### src/rtl/instr_fetch_unit.sv
// Instruction fetch / PC sequencing stage: fetches one word per instruction over a
// request/valid handshake, holds it for decode, then selects the next PC.
module instr_fetch_unit #(
    parameter logic [31:0] RESET_PC = 32'h0000_0000,
    parameter int unsigned TIMEOUT  = 255
) (
    input  logic        Clock,
    input  logic        Resetn,
    output logic        IMemReq,
    output logic [31:0] IMemAddr,
    input  logic [31:0] IMemRdata,
    input  logic        IMemValid,
    output logic [31:0] Inst,
    output logic [5:0]  OP,
    output logic [5:0]  Func,
    output logic        InstValid,
    input  logic        Jump,
    input  logic        Branch,
    input  logic        Zero,
    input  logic        Stall,
    output logic [31:0] PC,
    output logic [31:0] PCPlus4,
    output logic        Fault,
    output logic [31:0] RetiredCount
);

    localparam logic [31:0] TMO_LIMIT = 32'(TIMEOUT);

    typedef enum logic [1:0] {
        IDLE  = 2'd0,
        FETCH = 2'd1,
        EXEC  = 2'd2,
        FAULT = 2'd3
    } state_t;

    state_t      state_reg, state_next;
    logic [31:0] pc_reg, pc_next;
    logic [31:0] inst_reg, inst_next;
    logic [31:0] retired_reg, retired_next;
    logic [31:0] tmo_cnt_reg, tmo_cnt_next;

    logic [31:0] pc_plus4;
    logic [31:0] jump_target;
    logic [31:0] branch_offset;
    logic [31:0] branch_target;
    logic [31:0] next_pc;
    logic [31:0] tmo_inc;

    // Target computation; all additions wrap modulo 2^32.
    assign pc_plus4      = pc_reg + 32'd4;
    assign jump_target   = {pc_plus4[31:28], inst_reg[25:0], 2'b00};
    assign branch_offset = {{14{inst_reg[15]}}, inst_reg[15:0], 2'b00};
    assign branch_target = pc_plus4 + branch_offset;
    assign tmo_inc       = tmo_cnt_reg + 32'd1;

    // Jump takes priority over a taken branch.
    always_comb begin
        next_pc = pc_plus4;
        if (Jump) begin
            next_pc = jump_target;
        end else if (Branch && Zero) begin
            next_pc = branch_target;
        end
    end

    always_ff @(posedge Clock or negedge Resetn) begin
        if (!Resetn) begin
            state_reg   <= IDLE;
            pc_reg      <= RESET_PC;
            inst_reg    <= 32'd0;
            retired_reg <= 32'd0;
            tmo_cnt_reg <= 32'd0;
        end else begin
            state_reg   <= state_next;
            pc_reg      <= pc_next;
            inst_reg    <= inst_next;
            retired_reg <= retired_next;
            tmo_cnt_reg <= tmo_cnt_next;
        end
    end

    always_comb begin
        state_next   = state_reg;
        pc_next      = pc_reg;
        inst_next    = inst_reg;
        retired_next = retired_reg;
        tmo_cnt_next = tmo_cnt_reg;
        case (state_reg)
            IDLE: begin
                tmo_cnt_next = 32'd0;
                state_next   = FETCH;
            end
            FETCH: begin
                if (IMemValid) begin
                    inst_next    = IMemRdata;
                    tmo_cnt_next = 32'd0;
                    state_next   = EXEC;
                end else begin
                    tmo_cnt_next = tmo_inc;
                    // A zero limit disables the timeout entirely.
                    if ((TMO_LIMIT != 32'd0) && (tmo_inc == TMO_LIMIT)) begin
                        state_next = FAULT;
                    end
                end
            end
            EXEC: begin
                if (!Stall) begin
                    pc_next      = next_pc;
                    retired_next = retired_reg + 32'd1;
                    state_next   = FETCH;
                end
            end
            FAULT: begin
                state_next = FAULT;
            end
            default: begin
                state_next = IDLE;
            end
        endcase
    end

    // Status outputs decode straight from state so reset drops them without a clock edge.
    assign IMemReq      = (state_reg == FETCH);
    assign InstValid    = (state_reg == EXEC);
    assign Fault        = (state_reg == FAULT);
    assign IMemAddr     = pc_reg;
    assign PC           = pc_reg;
    assign PCPlus4      = pc_plus4;
    assign Inst         = inst_reg;
    assign OP           = inst_reg[31:26];
    assign Func         = inst_reg[5:0];
    assign RetiredCount = retired_reg;

endmodule

### config.mk
export PLATFORM = ihp-sg13g2
export DESIGN_NAME = instr_fetch_unit
export DESIGN_NICKNAME = d
export VERILOG_FILES = /design/src/rtl/instr_fetch_unit.sv
export SDC_FILE = /design/constraint.sdc
export NUM_CORES = 1
export LEC_CHECK = 0
export ABC_CLOCK_PERIOD_IN_PS = 4700
export BUFFER_PORTS_ARGS = -buffer_cell sg13g2_buf_2
export CORE_ASPECT_RATIO = 2
export CORE_MARGIN = 22
export CORE_UTILIZATION = 40
export DETAILED_ROUTE_END_ITERATION = 7
export PLACE_DENSITY = 0.66
export SLEW_MARGIN = 20
export SYNTH_ARGS = -nofsm -noshare
export SYNTH_HDL_FRONTEND = slang
export SYNTH_SLANG_ARGS = --single-unit
export TNS_END_PERCENT = 5
### constraint.sdc
create_clock -name Clock -period 4.7 [get_ports Clock]
set_input_delay 0.47 -clock Clock [delete_from_list [all_inputs] [get_ports Clock]]
set_output_delay 0.47 -clock Clock [all_outputs]
set_load 0.02 [all_outputs]
### ihp-sg13g2_excerpts/config.mk
# From ihp-sg13g2/config.mk (excerpt)
# The design's config.mk overrides what is set with ?=.
export DONT_USE_CELLS += \
sg13g2_lgcp_1 \
sg13g2_sighold \
sg13g2_slgcp_1 \
sg13g2_dfrbp_2
export CORE_MARGIN ?= 17.5
export PLACE_DENSITY ?= 0.65
export MIN_ROUTING_LAYER    ?= Metal2
export MAX_ROUTING_LAYER    ?= Metal5
### ihp-sg13g2_excerpts/tech.lef
# From ihp-sg13g2/lef/sg13g2_tech.lef (excerpt)
LAYER Metal1
  TYPE ROUTING ;
  DIRECTION HORIZONTAL ;
  PITCH 0.42 ;
  WIDTH 0.16 ;
END Metal1
LAYER Metal2
  TYPE ROUTING ;
  DIRECTION VERTICAL ;
  PITCH 0.48 ;
  WIDTH 0.20 ;
END Metal2
LAYER Metal3
  TYPE ROUTING ;
  DIRECTION HORIZONTAL ;
  PITCH 0.42 ;
  WIDTH 0.20 ;
END Metal3
LAYER Metal4
  TYPE ROUTING ;
  DIRECTION VERTICAL ;
  PITCH 0.48 ;
  WIDTH 0.20 ;
END Metal4
LAYER Metal5
  TYPE ROUTING ;
  DIRECTION HORIZONTAL ;
  PITCH 0.42 ;
  WIDTH 0.20 ;
END Metal5
# From ihp-sg13g2/lef/sg13g2_stdcell.lef (excerpt)
SITE CoreSite
  CLASS CORE ;
  SIZE 0.48 BY 3.78 ;
END CoreSite
### ihp-sg13g2_excerpts/setRC.tcl
# From ihp-sg13g2/setRC.tcl (excerpt)
# Resistance in kohm and capacitance in pF, per um of wire. Final timing uses extracted values instead.
set_layer_rc -layer Metal2 -resistance 2.53519E-03 -capacitance 1.69121E-04
set_layer_rc -layer Metal3 -resistance 1.54329E-03 -capacitance 1.82832E-04
set_layer_rc -layer Metal4 -resistance 6.31424E-04 -capacitance 1.66454E-04
set_layer_rc -layer Metal5 -resistance 6.84051E-04 -capacitance 8.57431E-05
set_wire_rc -signal -resistance 2.07259E-03 -capacitance 1.73072E-04
set_wire_rc -clock -resistance 2.48603E-03 -capacitance 1.44812E-04
### ihp-sg13g2_excerpts/cells.lib
/* Excerpt of the cell library that the flow read, with its values unchanged. Cells: for some kinds
   of gate, the type with the most instances after synthesis of run 1. It also covers part of the
   worst setup path after synthesis of run 1. Some of that path's arcs have their delay table, with
   only the index points near the path's slews and loads. Further tables are examples, with their
   first few index points only. Other cells, attributes and tables are omitted. */
/* ihp-sg13g2/lib/sg13g2_stdcell_typ_1p20V_25C.lib */
library (sg13g2_stdcell_typ_1p20V_25C) {
  delay_model : table_lookup;
  capacitive_load_unit (1,pf);
  leakage_power_unit : "1pW";
  time_unit : "1ns";
  voltage_unit : "1V";
  input_threshold_pct_fall : 50;
  input_threshold_pct_rise : 50;
  nom_temperature : 25;
  nom_voltage : 1.2;
  output_threshold_pct_fall : 50;
  output_threshold_pct_rise : 50;
  slew_lower_threshold_pct_fall : 20;
  slew_lower_threshold_pct_rise : 20;
  slew_upper_threshold_pct_fall : 80;
  slew_upper_threshold_pct_rise : 80;
  operating_conditions (sg13g2_stdcell_typ_1p20V_25C) {
    process : 1;
    temperature : 25;
    voltage : 1.2;
  }
  lu_table_template (TIMING_DELAY_7x7ds1) {
    variable_1 : input_net_transition;
    variable_2 : total_output_net_capacitance;
  }
  power_lut_template (passive_POWER_7x1ds1) {
    variable_1 : input_transition_time;
  }
  cell (sg13g2_buf_1) {
    area : 7.2576;
    cell_leakage_power : 110.317;
    pin (X) {
      direction : "output";
      function : "A";
      max_capacitance : 0.3;
    }
    pin (A) {
      direction : "input";
      capacitance : 0.00226339;
    }
  }
  cell (sg13g2_buf_8) {
    area : 23.5872;
    pin (X) {
      direction : "output";
      function : "A";
      max_capacitance : 2.4;
      timing () {
        related_pin : "A";
        timing_sense : positive_unate;
        timing_type : combinational;
        cell_rise (TIMING_DELAY_7x7ds1) {
          index_1 ("0.0186, 0.0966, 0.174");
          index_2 ("0.001, 0.1872, 0.312");
          values ( \
            "0.0558704, 0.128711, 0.172578", \
            "0.0936785, 0.167695, 0.211413", \
            "0.118276, 0.194256, 0.23788" \
          );
        }
      }
    }
    pin (A) {
      direction : "input";
      capacitance : 0.00856578;
    }
  }
  cell (sg13g2_dfrbpq_1) {
    area : 48.9888;
    cell_leakage_power : 510.516;
    pin (Q) {
      direction : "output";
      function : "IQ";
      max_capacitance : 0.3;
      timing () {
        related_pin : "CLK";
        timing_sense : non_unate;
        timing_type : rising_edge;
        cell_rise (TIMING_DELAY_7x7ds1) {
          index_1 ("0.0186, 0.0966");
          index_2 ("0.0234, 0.039");
          values ( \
            "0.221556, 0.264872", \
            "0.259702, 0.303134" \
          );
        }
      }
    }
    pin (CLK) {
      direction : "input";
      capacitance : 0.00276968;
      internal_power () {
        rise_power (passive_POWER_7x1ds1) {
          index_1 ("0.0186, 0.0966");
          values ( \
            "0.0110468, 0.0106605" \
          );
        }
      }
    }
    pin (D) {
      direction : "input";
      capacitance : 0.00141962;
    }
    pin (RESET_B) {
      direction : "input";
      capacitance : 0.00508666;
    }
    ff (IQ,IQN) {
      clear : "RESET_B'";
      clocked_on : "CLK";
      next_state : "D";
    }
  }
  cell (sg13g2_inv_2) {
    area : 7.2576;
    pin (Y) {
      direction : "output";
      function : "!(A)";
      max_capacitance : 0.6;
      timing () {
        related_pin : "A";
        timing_sense : negative_unate;
        timing_type : combinational;
        cell_rise (TIMING_DELAY_7x7ds1) {
          index_1 ("0.0186, 0.0966, 0.174");
          index_2 ("0.001, 0.0468");
          values ( \
            "0.0178818, 0.0843021", \
            "0.0336635, 0.126716", \
            "0.0413265, 0.160105" \
          );
        }
      }
    }
    pin (A) {
      direction : "input";
      capacitance : 0.00567488;
    }
  }
  cell (sg13g2_nand2_1) {
    area : 7.2576;
    cell_leakage_power : 81.2456;
    pin (Y) {
      direction : "output";
      function : "!(A*B)";
      max_capacitance : 0.3;
    }
    pin (A) {
      direction : "input";
      capacitance : 0.00288593;
    }
    pin (B) {
      direction : "input";
      capacitance : 0.00297812;
    }
  }
  cell (sg13g2_nand3_1) {
    area : 9.072;
    pin (Y) {
      direction : "output";
      function : "!(A*B*C)";
      max_capacitance : 0.3;
      timing () {
        related_pin : "C";
        timing_sense : negative_unate;
        timing_type : combinational;
        cell_fall (TIMING_DELAY_7x7ds1) {
          index_1 ("0.0186, 0.0966, 0.174");
          index_2 ("0.001, 0.0234");
          values ( \
            "0.0571511, 0.192513", \
            "0.0828929, 0.223763", \
            "0.099889, 0.250183" \
          );
        }
      }
    }
    pin (A) {
      direction : "input";
      capacitance : 0.00287977;
    }
    pin (B) {
      direction : "input";
      capacitance : 0.00300949;
    }
    pin (C) {
      direction : "input";
      capacitance : 0.00297917;
    }
  }
  cell (sg13g2_nor2_1) {
    area : 7.2576;
    cell_leakage_power : 82.9235;
    pin (Y) {
      direction : "output";
      function : "!(A+B)";
      max_capacitance : 0.3;
    }
    pin (A) {
      direction : "input";
      capacitance : 0.00304068;
    }
    pin (B) {
      direction : "input";
      capacitance : 0.00291906;
    }
  }
  cell (sg13g2_nor4_2) {
    area : 21.7728;
    pin (Y) {
      direction : "output";
      function : "!(A+B+C+D)";
      max_capacitance : 0.6;
      timing () {
        related_pin : "A";
        timing_sense : negative_unate;
        timing_type : combinational;
        cell_rise (TIMING_DELAY_7x7ds1) {
          index_1 ("0.0186, 0.0966");
          index_2 ("0.001, 0.0468, 0.078");
          values ( \
            "0.111204, 0.386114, 0.570494", \
            "0.13666, 0.41212, 0.597162" \
          );
        }
      }
    }
    pin (A) {
      direction : "input";
      capacitance : 0.00575888;
    }
    pin (B) {
      direction : "input";
      capacitance : 0.00571716;
    }
    pin (C) {
      direction : "input";
      capacitance : 0.00567206;
    }
    pin (D) {
      direction : "input";
      capacitance : 0.00553397;
    }
  }
  cell (sg13g2_o21ai_1) {
    area : 9.072;
    cell_leakage_power : 126.64;
    pin (Y) {
      direction : "output";
      function : "!((A1+A2)*B1)";
      max_capacitance : 0.3;
    }
    pin (A1) {
      direction : "input";
      capacitance : 0.00337155;
    }
    pin (A2) {
      direction : "input";
      capacitance : 0.0033406;
    }
    pin (B1) {
      direction : "input";
      capacitance : 0.00320963;
    }
  }
  cell (sg13g2_or2_1) {
    area : 9.072;
    pin (X) {
      direction : "output";
      function : "(A+B)";
      max_capacitance : 0.3;
      timing () {
        related_pin : "B";
        timing_sense : positive_unate;
        timing_type : combinational;
        cell_rise (TIMING_DELAY_7x7ds1) {
          index_1 ("0.174, 0.3294");
          index_2 ("0.001, 0.0234");
          values ( \
            "0.107793, 0.174958", \
            "0.137422, 0.208057" \
          );
        }
      }
    }
    pin (A) {
      direction : "input";
      capacitance : 0.00246875;
    }
    pin (B) {
      direction : "input";
      capacitance : 0.00229712;
    }
  }
  cell (sg13g2_xnor2_1) {
    area : 14.5152;
    pin (Y) {
      direction : "output";
      function : "!(A^B)";
      max_capacitance : 0.3;
      timing () {
        related_pin : "B";
        timing_sense : non_unate;
        timing_type : combinational;
        cell_rise (TIMING_DELAY_7x7ds1) {
          index_1 ("0.0186, 0.0966, 0.174");
          index_2 ("0.0234, 0.039");
          values ( \
            "0.18021, 0.270233", \
            "0.216223, 0.306536", \
            "0.250497, 0.341779" \
          );
        }
      }
    }
    pin (A) {
      direction : "input";
      capacitance : 0.00562179;
    }
    pin (B) {
      direction : "input";
      capacitance : 0.00508831;
    }
  }
}
# Cells and area after synthesis of run 1, for the excerpt's cell types
# synth_cell_usage
cell,n,area_um2
buf_1,135,979.8
dfrbpq_1,128,6270.6
o21ai_1,120,1088.6
nand2_1,102,740.3
nor2_1,75,544.3
xnor2_1,57,827.4
nand3_1,54,489.9
or2_1,11,99.8
nor4_2,8,174.2
buf_8,4,94.3
inv_2,1,7.3
other types (27),510,5670.6
total,1205,16987.0

# Cell delays on the worst setup path before layout of run 1
# No wires, ideal clock.
# synth_path_start
kind,register -> output
launch_clk_at_ns,0.0000
# synth_path_arcs
cell,arc,edges,input_slew_ns,fanout,output_load_pF,cell_delay_ns
dfrbpq_1,CLK->Q,rise->rise,0.0000,4,0.0335,0.2406
buf_8,A->X,rise->rise,0.1437,10,0.0340,0.1220
nand4_1,C->Y,rise->fall,0.0358,1,0.0036,0.1052
buf_4,A->X,fall->fall,0.0837,6,0.0293,0.1136
nor4_2,A->Y,fall->rise,0.0388,6,0.0199,0.2311
nand4_1,D->Y,rise->fall,0.2364,1,0.0026,0.1505
buf_2,A->X,fall->fall,0.0822,5,0.0223,0.1198
inv_2,A->Y,fall->rise,0.0481,2,0.0062,0.0325
nand3_1,C->Y,rise->fall,0.0257,2,0.0076,0.0992
xnor2_1,B->Y,fall->rise,0.1038,6,0.0332,0.2764
or2_1,B->X,rise->rise,0.3022,1,0.0051,0.1451
xnor2_1,B->Y,rise->rise,0.0414,4,0.0285,0.2203
# synth_path_end
arrival_time_ns,1.8561
required_ns,4.2300
path_slack_ns,2.3739

==> results of run 1 <==
## worst max-delay path by stage
stage | start | end | cells after the start
finish | IMemAddr[3]$_DFFE_PN0P_ | PCPlus4[26] | 9
global placement | IMemAddr[3]$_DFFE_PN0P_ | PCPlus4[26] | 9
floorplan | IMemAddr[2]$_DFFE_PN0P_ | PCPlus4[26] | 11
global route | IMemAddr[2]$_DFFE_PN0P_ | PCPlus4[26] | 9
detailed placement | IMemAddr[3]$_DFFE_PN0P_ | PCPlus4[26] | 9
CTS | IMemAddr[2]$_DFFE_PN0P_ | PCPlus4[26] | 9
## power by group
| part | internal, mW | total, mW | switching, mW |
|---|---|---|---|
| logic | 0.835 | 2.14 | 1.31 |
| registers | 1.82 | 2.03 | 0.209 |
| clock network | 1.51 | 2.01 | 0.500 |
## kinds of logic (layout without fill, tap and decap cells)
logic type | count (synthesis) | count (layout) | synth area share
compound gates | 248 | 248 | 0.1432
xor+xnor | 75 | 75 | 0.06409
buf+inv | 228 | 422 | 0.1001
flops | 128 | 128 | 0.3691
mux | 58 | 58 | 0.06548
other cells | 1 | 6 | 0.0004272
simple gates | 467 | 467 | 0.2576
## critical path, stage by stage (launching register included)
cell and delay [ns]:
dfrbpq_1 0.24, nand4_1 0.50, nor4_2 0.45, nand4_1 0.41, inv_2 0.08, nand3_1 0.13
xnor2_1 0.22, or2_1 0.13, xnor2_1 0.17, buf_2 0.17
## layout by cell type, fill, tap and decap left out, drive strengths merged
| master | n |
|---|---|
| xor2 | 18 |
| xnor2 | 57 |
| or2 | 11 |
| nand4 | 39 |
| and4 | 20 |
| and2 | 48 |
| a221oi | 8 |
| nand2 | 103 |
| o21ai | 120 |
| nor2 | 79 |
| a21o | 22 |
| a22oi | 33 |
| nand2b | 20 |
| a21oi | 65 |
| mux2 | 55 |
| dfrbpq | 128 |
| nor2b | 8 |
| nand3b | 8 |
| or4 | 5 |
| tielo | 6 |
| nand3 | 54 |
| nor4 | 31 |
| and3 | 15 |
| buf | 361 |
| inv | 61 |
| or3 | 1 |
| nor3 | 25 |
| mux4 | 3 |
## layout make-up
type	count	area share
Clock buffer	49	0.1083
Inverter	61	0.01627
Multi-Input combinational cell	848	0.4391
Sequential cell	128	0.3056
Tie cell	6	0.002122
Timing Repair Buffer	312	0.1286
## stage by stage
step	cells	setup slack [ns]	cell area (sq um)
CTS	1404	1.407	20520
floorplan	1210	2.374	17020
global placement	1355	1.888	18300
detailed placement	1355	1.763	18300
global route	1404	1.079	20520
finish	1404	1.448	20520
## routing by layer
metal   GRT usage  part of all wire  up-vias
Metal1          -                 -     4602
Metal5          0           0.00014        -
Metal3     0.1211              0.39      358
Metal2     0.2472              0.54     4248
Metal4   0.004421             0.065        4
==> metrics.md, run 1 <==
| Metric | Value |
|---|---|
| Routed Antenna Nets | `0` |
| RSZ-0062 raised after global routing | `false` |
| Grt ovf | `0` |
| CTS Hold Bufs | `0` |
| Pleak | `1463 nW` |
| Multi-input logic area | `9010 sq um` |
| Primary FF master, synth | `dfrbpq_1` |
| Critical Path Start Type | `flip-flop` |
| Final Util | `0.4911` |
| Cells on worst reg2reg path | `12` |
| Crit-path max FO | `8` |
| # nets final | `1445` |
| Maximum vdd drop | `4978 uV` |
| Top cell type's share of synthesized area | `0.3691` |
| DR vias/cell | `6.561` |
| Pin count of the biggest net entering global routing | `17` |
| Slew Viols, Final | `0` |
| Tightest Pin Transition | `0.5468 ns` |
| Worst r2r src | `IMemAddr[3]$_DFFE_PN0P_` |
| DR WL Metal4 | `2.776 mm` |
| First-pass GRT wire length | `63.99 mm` |
| Mapped cell area | `16990 sq um` |
| Hold EP | `RetiredCount[31]$_DFFE_PN0P_` |
| CP Data Arrival Time | `2.78 ns` |
| Average cell area after synthesis | `14.10 sq um` |
| Hold_ws | `0.2748 ns` |
| # Post-CTS Setup Buffers | `0` |
| Register Area | `6271 sq um` |
| Critical path class | `flip-flop to output port` |
| Clock buffer depth | `3` |
| Die Y | `335.4 um` |
| Post-synthesis sequential area ratio | `0.3691` |
| Metal3 WL post-DR | `16.81 mm` |
| First drt pass iteration count | `5` |
| Via Count | `9212` |
| Most common library cells after synthesis | `buf_1, dfrbpq_1, o21ai_1, nand2_1, nor2_1` |
| Setup Total Neg Slack | `0 ns` |
| Total Power | `6.180 mW` |
| Fill count | `2461` |
| RR Endpoint | `IMemAddr[29]$_DFFE_PN0P_` |
| Mapped Cells | `1205` |
| DP HPWL | `34.81 mm` |
| Minimum clock period | `3.252 ns` |
| Routed wire per std cell | `30.54 um` |
| Root Buffer | `buf_16` |
| Initial antenna violation count | `0` |
| Hold Startpoint | `RetiredCount[31]$_DFFE_PN0P_` |
| FMAX | `0.3075 GHz` |
| Synth area leader | `dfrbpq_1` |
| Post_cts resized | `0` |
| Reg2reg setup slack | `1.78 ns` |
| GRT Total Usage | `0.08941` |
| Ant diodes | `0` |
| Status | `finished with violations` |
| Top cells by area, synth | `dfrbpq_1, o21ai_1, mux2_1, buf_1, xnor2_1` |
| Row count | `76` |
| Core ar. | `41780 sq um` |
| Initial Util | `0.4066` |
| Number of max-cap violations | `0` |
| DR iter-0 viols | `645` |
| Die Width | `189.7 um` |
| Drt total wl | `42.89 mm` |
| Rel. slew slack | `0.7819` |
| # Taps | `0` |
| Routability Congestion | `0.5616` |
| WL Metal2 | `23.29 mm` |
| Netlist cell types | `38` |
| CTS Buf Count | `49` |
| DR DRC count | `0` |
| Most common cell in the netlist | `buf_1` |
| Violated checks | `fanout limit` |
| Hold/Removal Path Class | `flip-flop to flip-flop` |
| Fraction of layout instances using a drive strength above 1 | `0.1944` |
| Synthesis-to-finish area growth | `20.79%` |
| Hold Path Depth | `1` |
| Yosys warning count | `1` |
| #FFs+latches synth | `128` |
| CTS tree | `done` |
| Worst setup EP type | `output port` |
| Clock Pin Slew Worst Setup and Hold Paths | `0.02 ns` |
| I/O Pins | `214` |
| Max-fanout violation count | `1` |
| Vias in the first global route | `8768` |
| IO Port Bufs | `207` |
| Worst Path Required | `4.23 ns` |
| Power density cells | `301.2 nW/um^2` |
| Final hold violation count | `0` |
| Number of setup violations in the final report | `0` |
| Die area | `63640 sq um` |
| CTS sink count | `128` |
| Htree depth | `5` |
| Clk_skew | `0.01777 ns` |
| Fin crit share | `0.6920` |
| Later-pin clock latency in the skew report | `0.30 ns` |
(Power assumes the default switching activity.)
==> run 2: changes to the inputs <==
--- a/config.mk
+++ b/config.mk
@@ -5,7 +5,7 @@
 export SDC_FILE = /design/constraint.sdc
 export NUM_CORES = 1
 export LEC_CHECK = 0
-export ABC_CLOCK_PERIOD_IN_PS = 4700
+export ABC_CLOCK_PERIOD_IN_PS = 3280
 export BUFFER_PORTS_ARGS = -buffer_cell sg13g2_buf_2
 export CORE_ASPECT_RATIO = 2
 export CORE_MARGIN = 22
==> constraint.sdc (replaced) <==
create_clock -name Clock -period 3.28 [get_ports Clock]
set_input_delay 0.328 -clock Clock [delete_from_list [all_inputs] [get_ports Clock]]
set_output_delay 0.328 -clock Clock [all_outputs]
set_load 0.02 [all_outputs]
==> run 2 against run 1 <==
The flow still finishes with violations (fanout limit). Worst hold slack got worse by 0.063 ns. Setup slack worse by 1.1 ns. Clock-buffer cell count stayed put. Register-to-register slack lost 1.3 ns. Combinational power grew 43%. Core utilization grew 0.11 points. Clock skew up 0.0036 ns. Wire length grew 0.32%. Global-route usage increased by 0.054 points. Clock power rose by 43%.
==> metrics.md, run 2 (synthesis results as in run 1) <==
| Metric | Value |
|---|---|
| Status | `finished with violations (unchanged)` |
| Violated checks | `fanout limit (unchanged)` |
| Critical path class | `flip-flop to output port (unchanged)` |
| Critical path depth | `11 (was 9)` |
| Later-pin clock latency in the skew report | `0.30 ns (about the same)` |
| Clock buffer depth | `3 (unchanged)` |
| DP HPWL | `35.15 mm (was 34.81 mm)` |
| Worst r2r src | `IMemAddr[5]$_DFFE_PN0P_ (was IMemAddr[3]$_DFFE_PN0P_)` |
| Clock Pin Slew Worst Setup and Hold Paths | `0.02 ns (about the same)` |
| Net Sw Frac | `0.3250 (was 0.3259)` |
| Crit path buf inv count | `4 (was 2)` |
| Final worst slack | `0.3703 ns (was 1.448 ns)` |
| Most common cell after layout, fill and taps aside | `buf_2 (unchanged)` |
| Critical path's largest stage delay | `0.33 ns (was 0.50 ns)` |
| Synthesis-to-finish area growth | `21.06% (was 20.79%)` |
| Pint | `5.968 mW (was 4.164 mW)` |
| Routed Antenna Nets | `0 (unchanged)` |
| First drt pass iteration count | `4 (was 5)` |
| Most frequent cells in the layout | `buf_2, dfrbpq_1, o21ai_1, buf_1, nand2_1 (unchanged)` |
| Cells on worst reg2reg path | `13 (was 12)` |
| Number of max-cap violations | `0 (unchanged)` |
| Number of setup violations in the final report | `0 (unchanged)` |
| First-pass GRT wire length | `64.48 mm (was 63.99 mm)` |
| Sw Pwr | `2.875 mW (was 2.014 mW)` |
| CTS sink count | `128 (unchanged)` |
| Vias in the first global route | `8760 (was 8768)` |
| Critical Path Start Type | `flip-flop (unchanged)` |
| Family with the most delay on the worst path | `simple AND/OR/NAND/NOR gates (unchanged)` |
| Worst Path Required | `2.95 ns (was 4.23 ns)` |
| Die Y | `335.4 um (unchanged)` |
| FMAX | `0.3437 GHz` |
| CTS Buf Count | `49 (unchanged)` |
| Routability Congestion | `0.5681 (was 0.5616)` |
| Reg2reg setup slack | `0.48 ns (was 1.78 ns)` |
| RR Endpoint | `IMemAddr[26]$_DFFE_PN0P_ (was IMemAddr[29]$_DFFE_PN0P_)` |
| Worst Setup SP | `IMemAddr[5]$_DFFE_PN0P_ (was IMemAddr[3]$_DFFE_PN0P_)` |
| Die area | `63640 sq um (unchanged)` |
| Minimum clock period | `2.910 ns` |
| I/O Pins | `214 (unchanged)` |
| CTS tree | `done (unchanged)` |
| Tightest Pin Transition | `0.5636 ns (was 0.5468 ns)` |
| Slowest CP cell | `nor4_2 (was nand4_1)` |
| Worst setup EP type | `output port (unchanged)` |
| Pin count of the biggest net entering global routing | `17 (unchanged)` |
| Root Buffer | `buf_16 (unchanged)` |
| Routed wire per std cell | `30.51 um (was 30.54 um)` |
| # Taps | `0 (unchanged)` |
| Htree depth | `5 (unchanged)` |
| IO Port Bufs | `207 (unchanged)` |
| DR DRC count | `0 (unchanged)` |
| Clk_skew | `0.02132 ns (was 0.01777 ns)` |
| Die Width | `189.7 um (unchanged)` |
| Row count | `76 (unchanged)` |
| Pre-CTS setup slack | `0.5019 ns (was 1.763 ns)` |
| Hold Startpoint | `IMemValid (was RetiredCount[31]$_DFFE_PN0P_)` |
| Fraction of layout instances using a drive strength above 1 | `0.1943 (was 0.1944)` |
| Slew Viols, Final | `0 (unchanged)` |
| CP endpoint | `PCPlus4[26] (unchanged)` |
| Ant diodes | `0 (unchanged)` |
| Setup Total Neg Slack | `0 ns (unchanged)` |
| CP Data Arrival Time | `2.58 ns (was 2.78 ns)` |
| Grt ovf | `0 (unchanged)` |
| # nets final | `1451 (was 1445)` |
| Worst-path cell chain | `buf_1, nand4_1, buf_1, nor4_2, nand4_1, inv_2, nand3_1, xnor2_1, or2_1, xnor2_1, buf_2 (was nand4_1, nor4_2, nand4_1, inv_2, nand3_1, xnor2_1, or2_1, xnor2_1, buf_2)` |
| Hold/Removal Path Class | `input port to flip-flop (was flip-flop to flip-flop)` |
| RSZ-0062 raised after global routing | `false (unchanged)` |
| Crit-path max FO | `7 (was 8)` |
| Drt total wl | `43.02 mm (was 42.89 mm)` |
| Sequential Power Share | `0.329 (about the same)` |
| Comb pwr share | `0.346 (about the same)` |
| Initial Util | `0.4066 (unchanged)` |
| DR iter-0 viols | `601 (was 645)` |
| DR vias/cell | `6.461 (was 6.561)` |
| Final hold violation count | `0 (unchanged)` |
| Core ar. | `41780 sq um (unchanged)` |
| Fin crit share | `0.8871` |
| Clock network fraction of total power | `0.325 (about the same)` |
| Rel. slew slack | `0.7752 (was 0.7819)` |
| Power density cells | `430.0 nW/um^2 (was 301.2 nW/um^2)` |
| Max-fanout violation count | `1 (unchanged)` |
| GRT Total Usage | `0.08994 (was 0.08941)` |
| Pleak | `1453 nW (was 1463 nW)` |
| Via Count | `9110 (was 9212)` |
| Maximum vdd drop | `5096 uV (was 4978 uV)` |
| Initial antenna violation count | `0 (unchanged)` |
run 2: cell count changes in the layout (fill, tap and decap cells not counted), sizes merged:
cell and change:
buf +6
run 2: worst min path at each step:
stage / slack, ns / cells after the start / end
2_1_floorplan: 0.27 / 1 / tmo_cnt_reg[7]$_DFFE_PN0P_
4_1_cts: 0.18 / 2 / state_reg[0]$_DFFE_PN0P_
6_report: 0.21 / 2 / state_reg[0]$_DFFE_PN0P_
3_5_place_dp: 0.27 / 1 / RetiredCount[31]$_DFFE_PN0P_
5_1_grt: 0.14 / 2 / Inst[9]$_DFFE_PN0P_
3_3_place_gp: 0.27 / 1 / RetiredCount[31]$_DFFE_PN0P_
run 2: metal layers:
| metal | up-vias | GRT usage | wire [um] |
|---|---|---|---|
| Metal1 | 4626 | - | - |
| Metal3 | 301 | 0.1239 | 17170 |
| Metal2 | 4183 | 0.2482 | 23680 |
| Metal4 | 0 | 0.002246 | 2169 |
| Metal5 | - | 0 | 0 |
run 2: final cells by class:
class                           count  area [sq um]
Timing Repair Buffer              318          2685
Clock buffer                       49          2223
Multi-Input combinational cell    848          9010
Sequential cell                   128          6271
Fill cell                        2501         21220
Inverter                           61         333.9
Tie cell                            6         43.55
run 2: stage by stage:
step / util / hold WS, ns / power (mW) / area (sq um) / instances
floorplan: - / 0.2698 / 5.015 / 17020 / 1210
global placement: 0.4389 / 0.2740 / 5.960 / 18340 / 1360
detailed placement: 0.4389 / 0.2735 / 6.008 / 18340 / 1360
CTS: 0.4921 / 0.1787 / 8.912 / 20560 / 1409
global route: 0.4922 / 0.1435 / 9.290 / 20570 / 1410
finish: 0.4922 / 0.2115 / 8.844 / 20570 / 1410
run 2: timing repair:
item | in CTS | in global routing
setup buffers | 0 | 1
resized for setup | 0 | 0
hold buffers | 0 | 0
endpoints found under the setup margin | 0 | 1
run 2: power groups by stage:
stage / combinational, mW / sequential, mW / clock, mW
floorplan: 2.05 / 2.97 / 0
global placement: 3.04 / 2.92 / 0
detailed placement: 3.08 / 2.93 / 0
CTS: 3.09 / 2.92 / 2.90
global route: 3.35 / 2.96 / 2.98
finish: 3.06 / 2.91 / 2.87
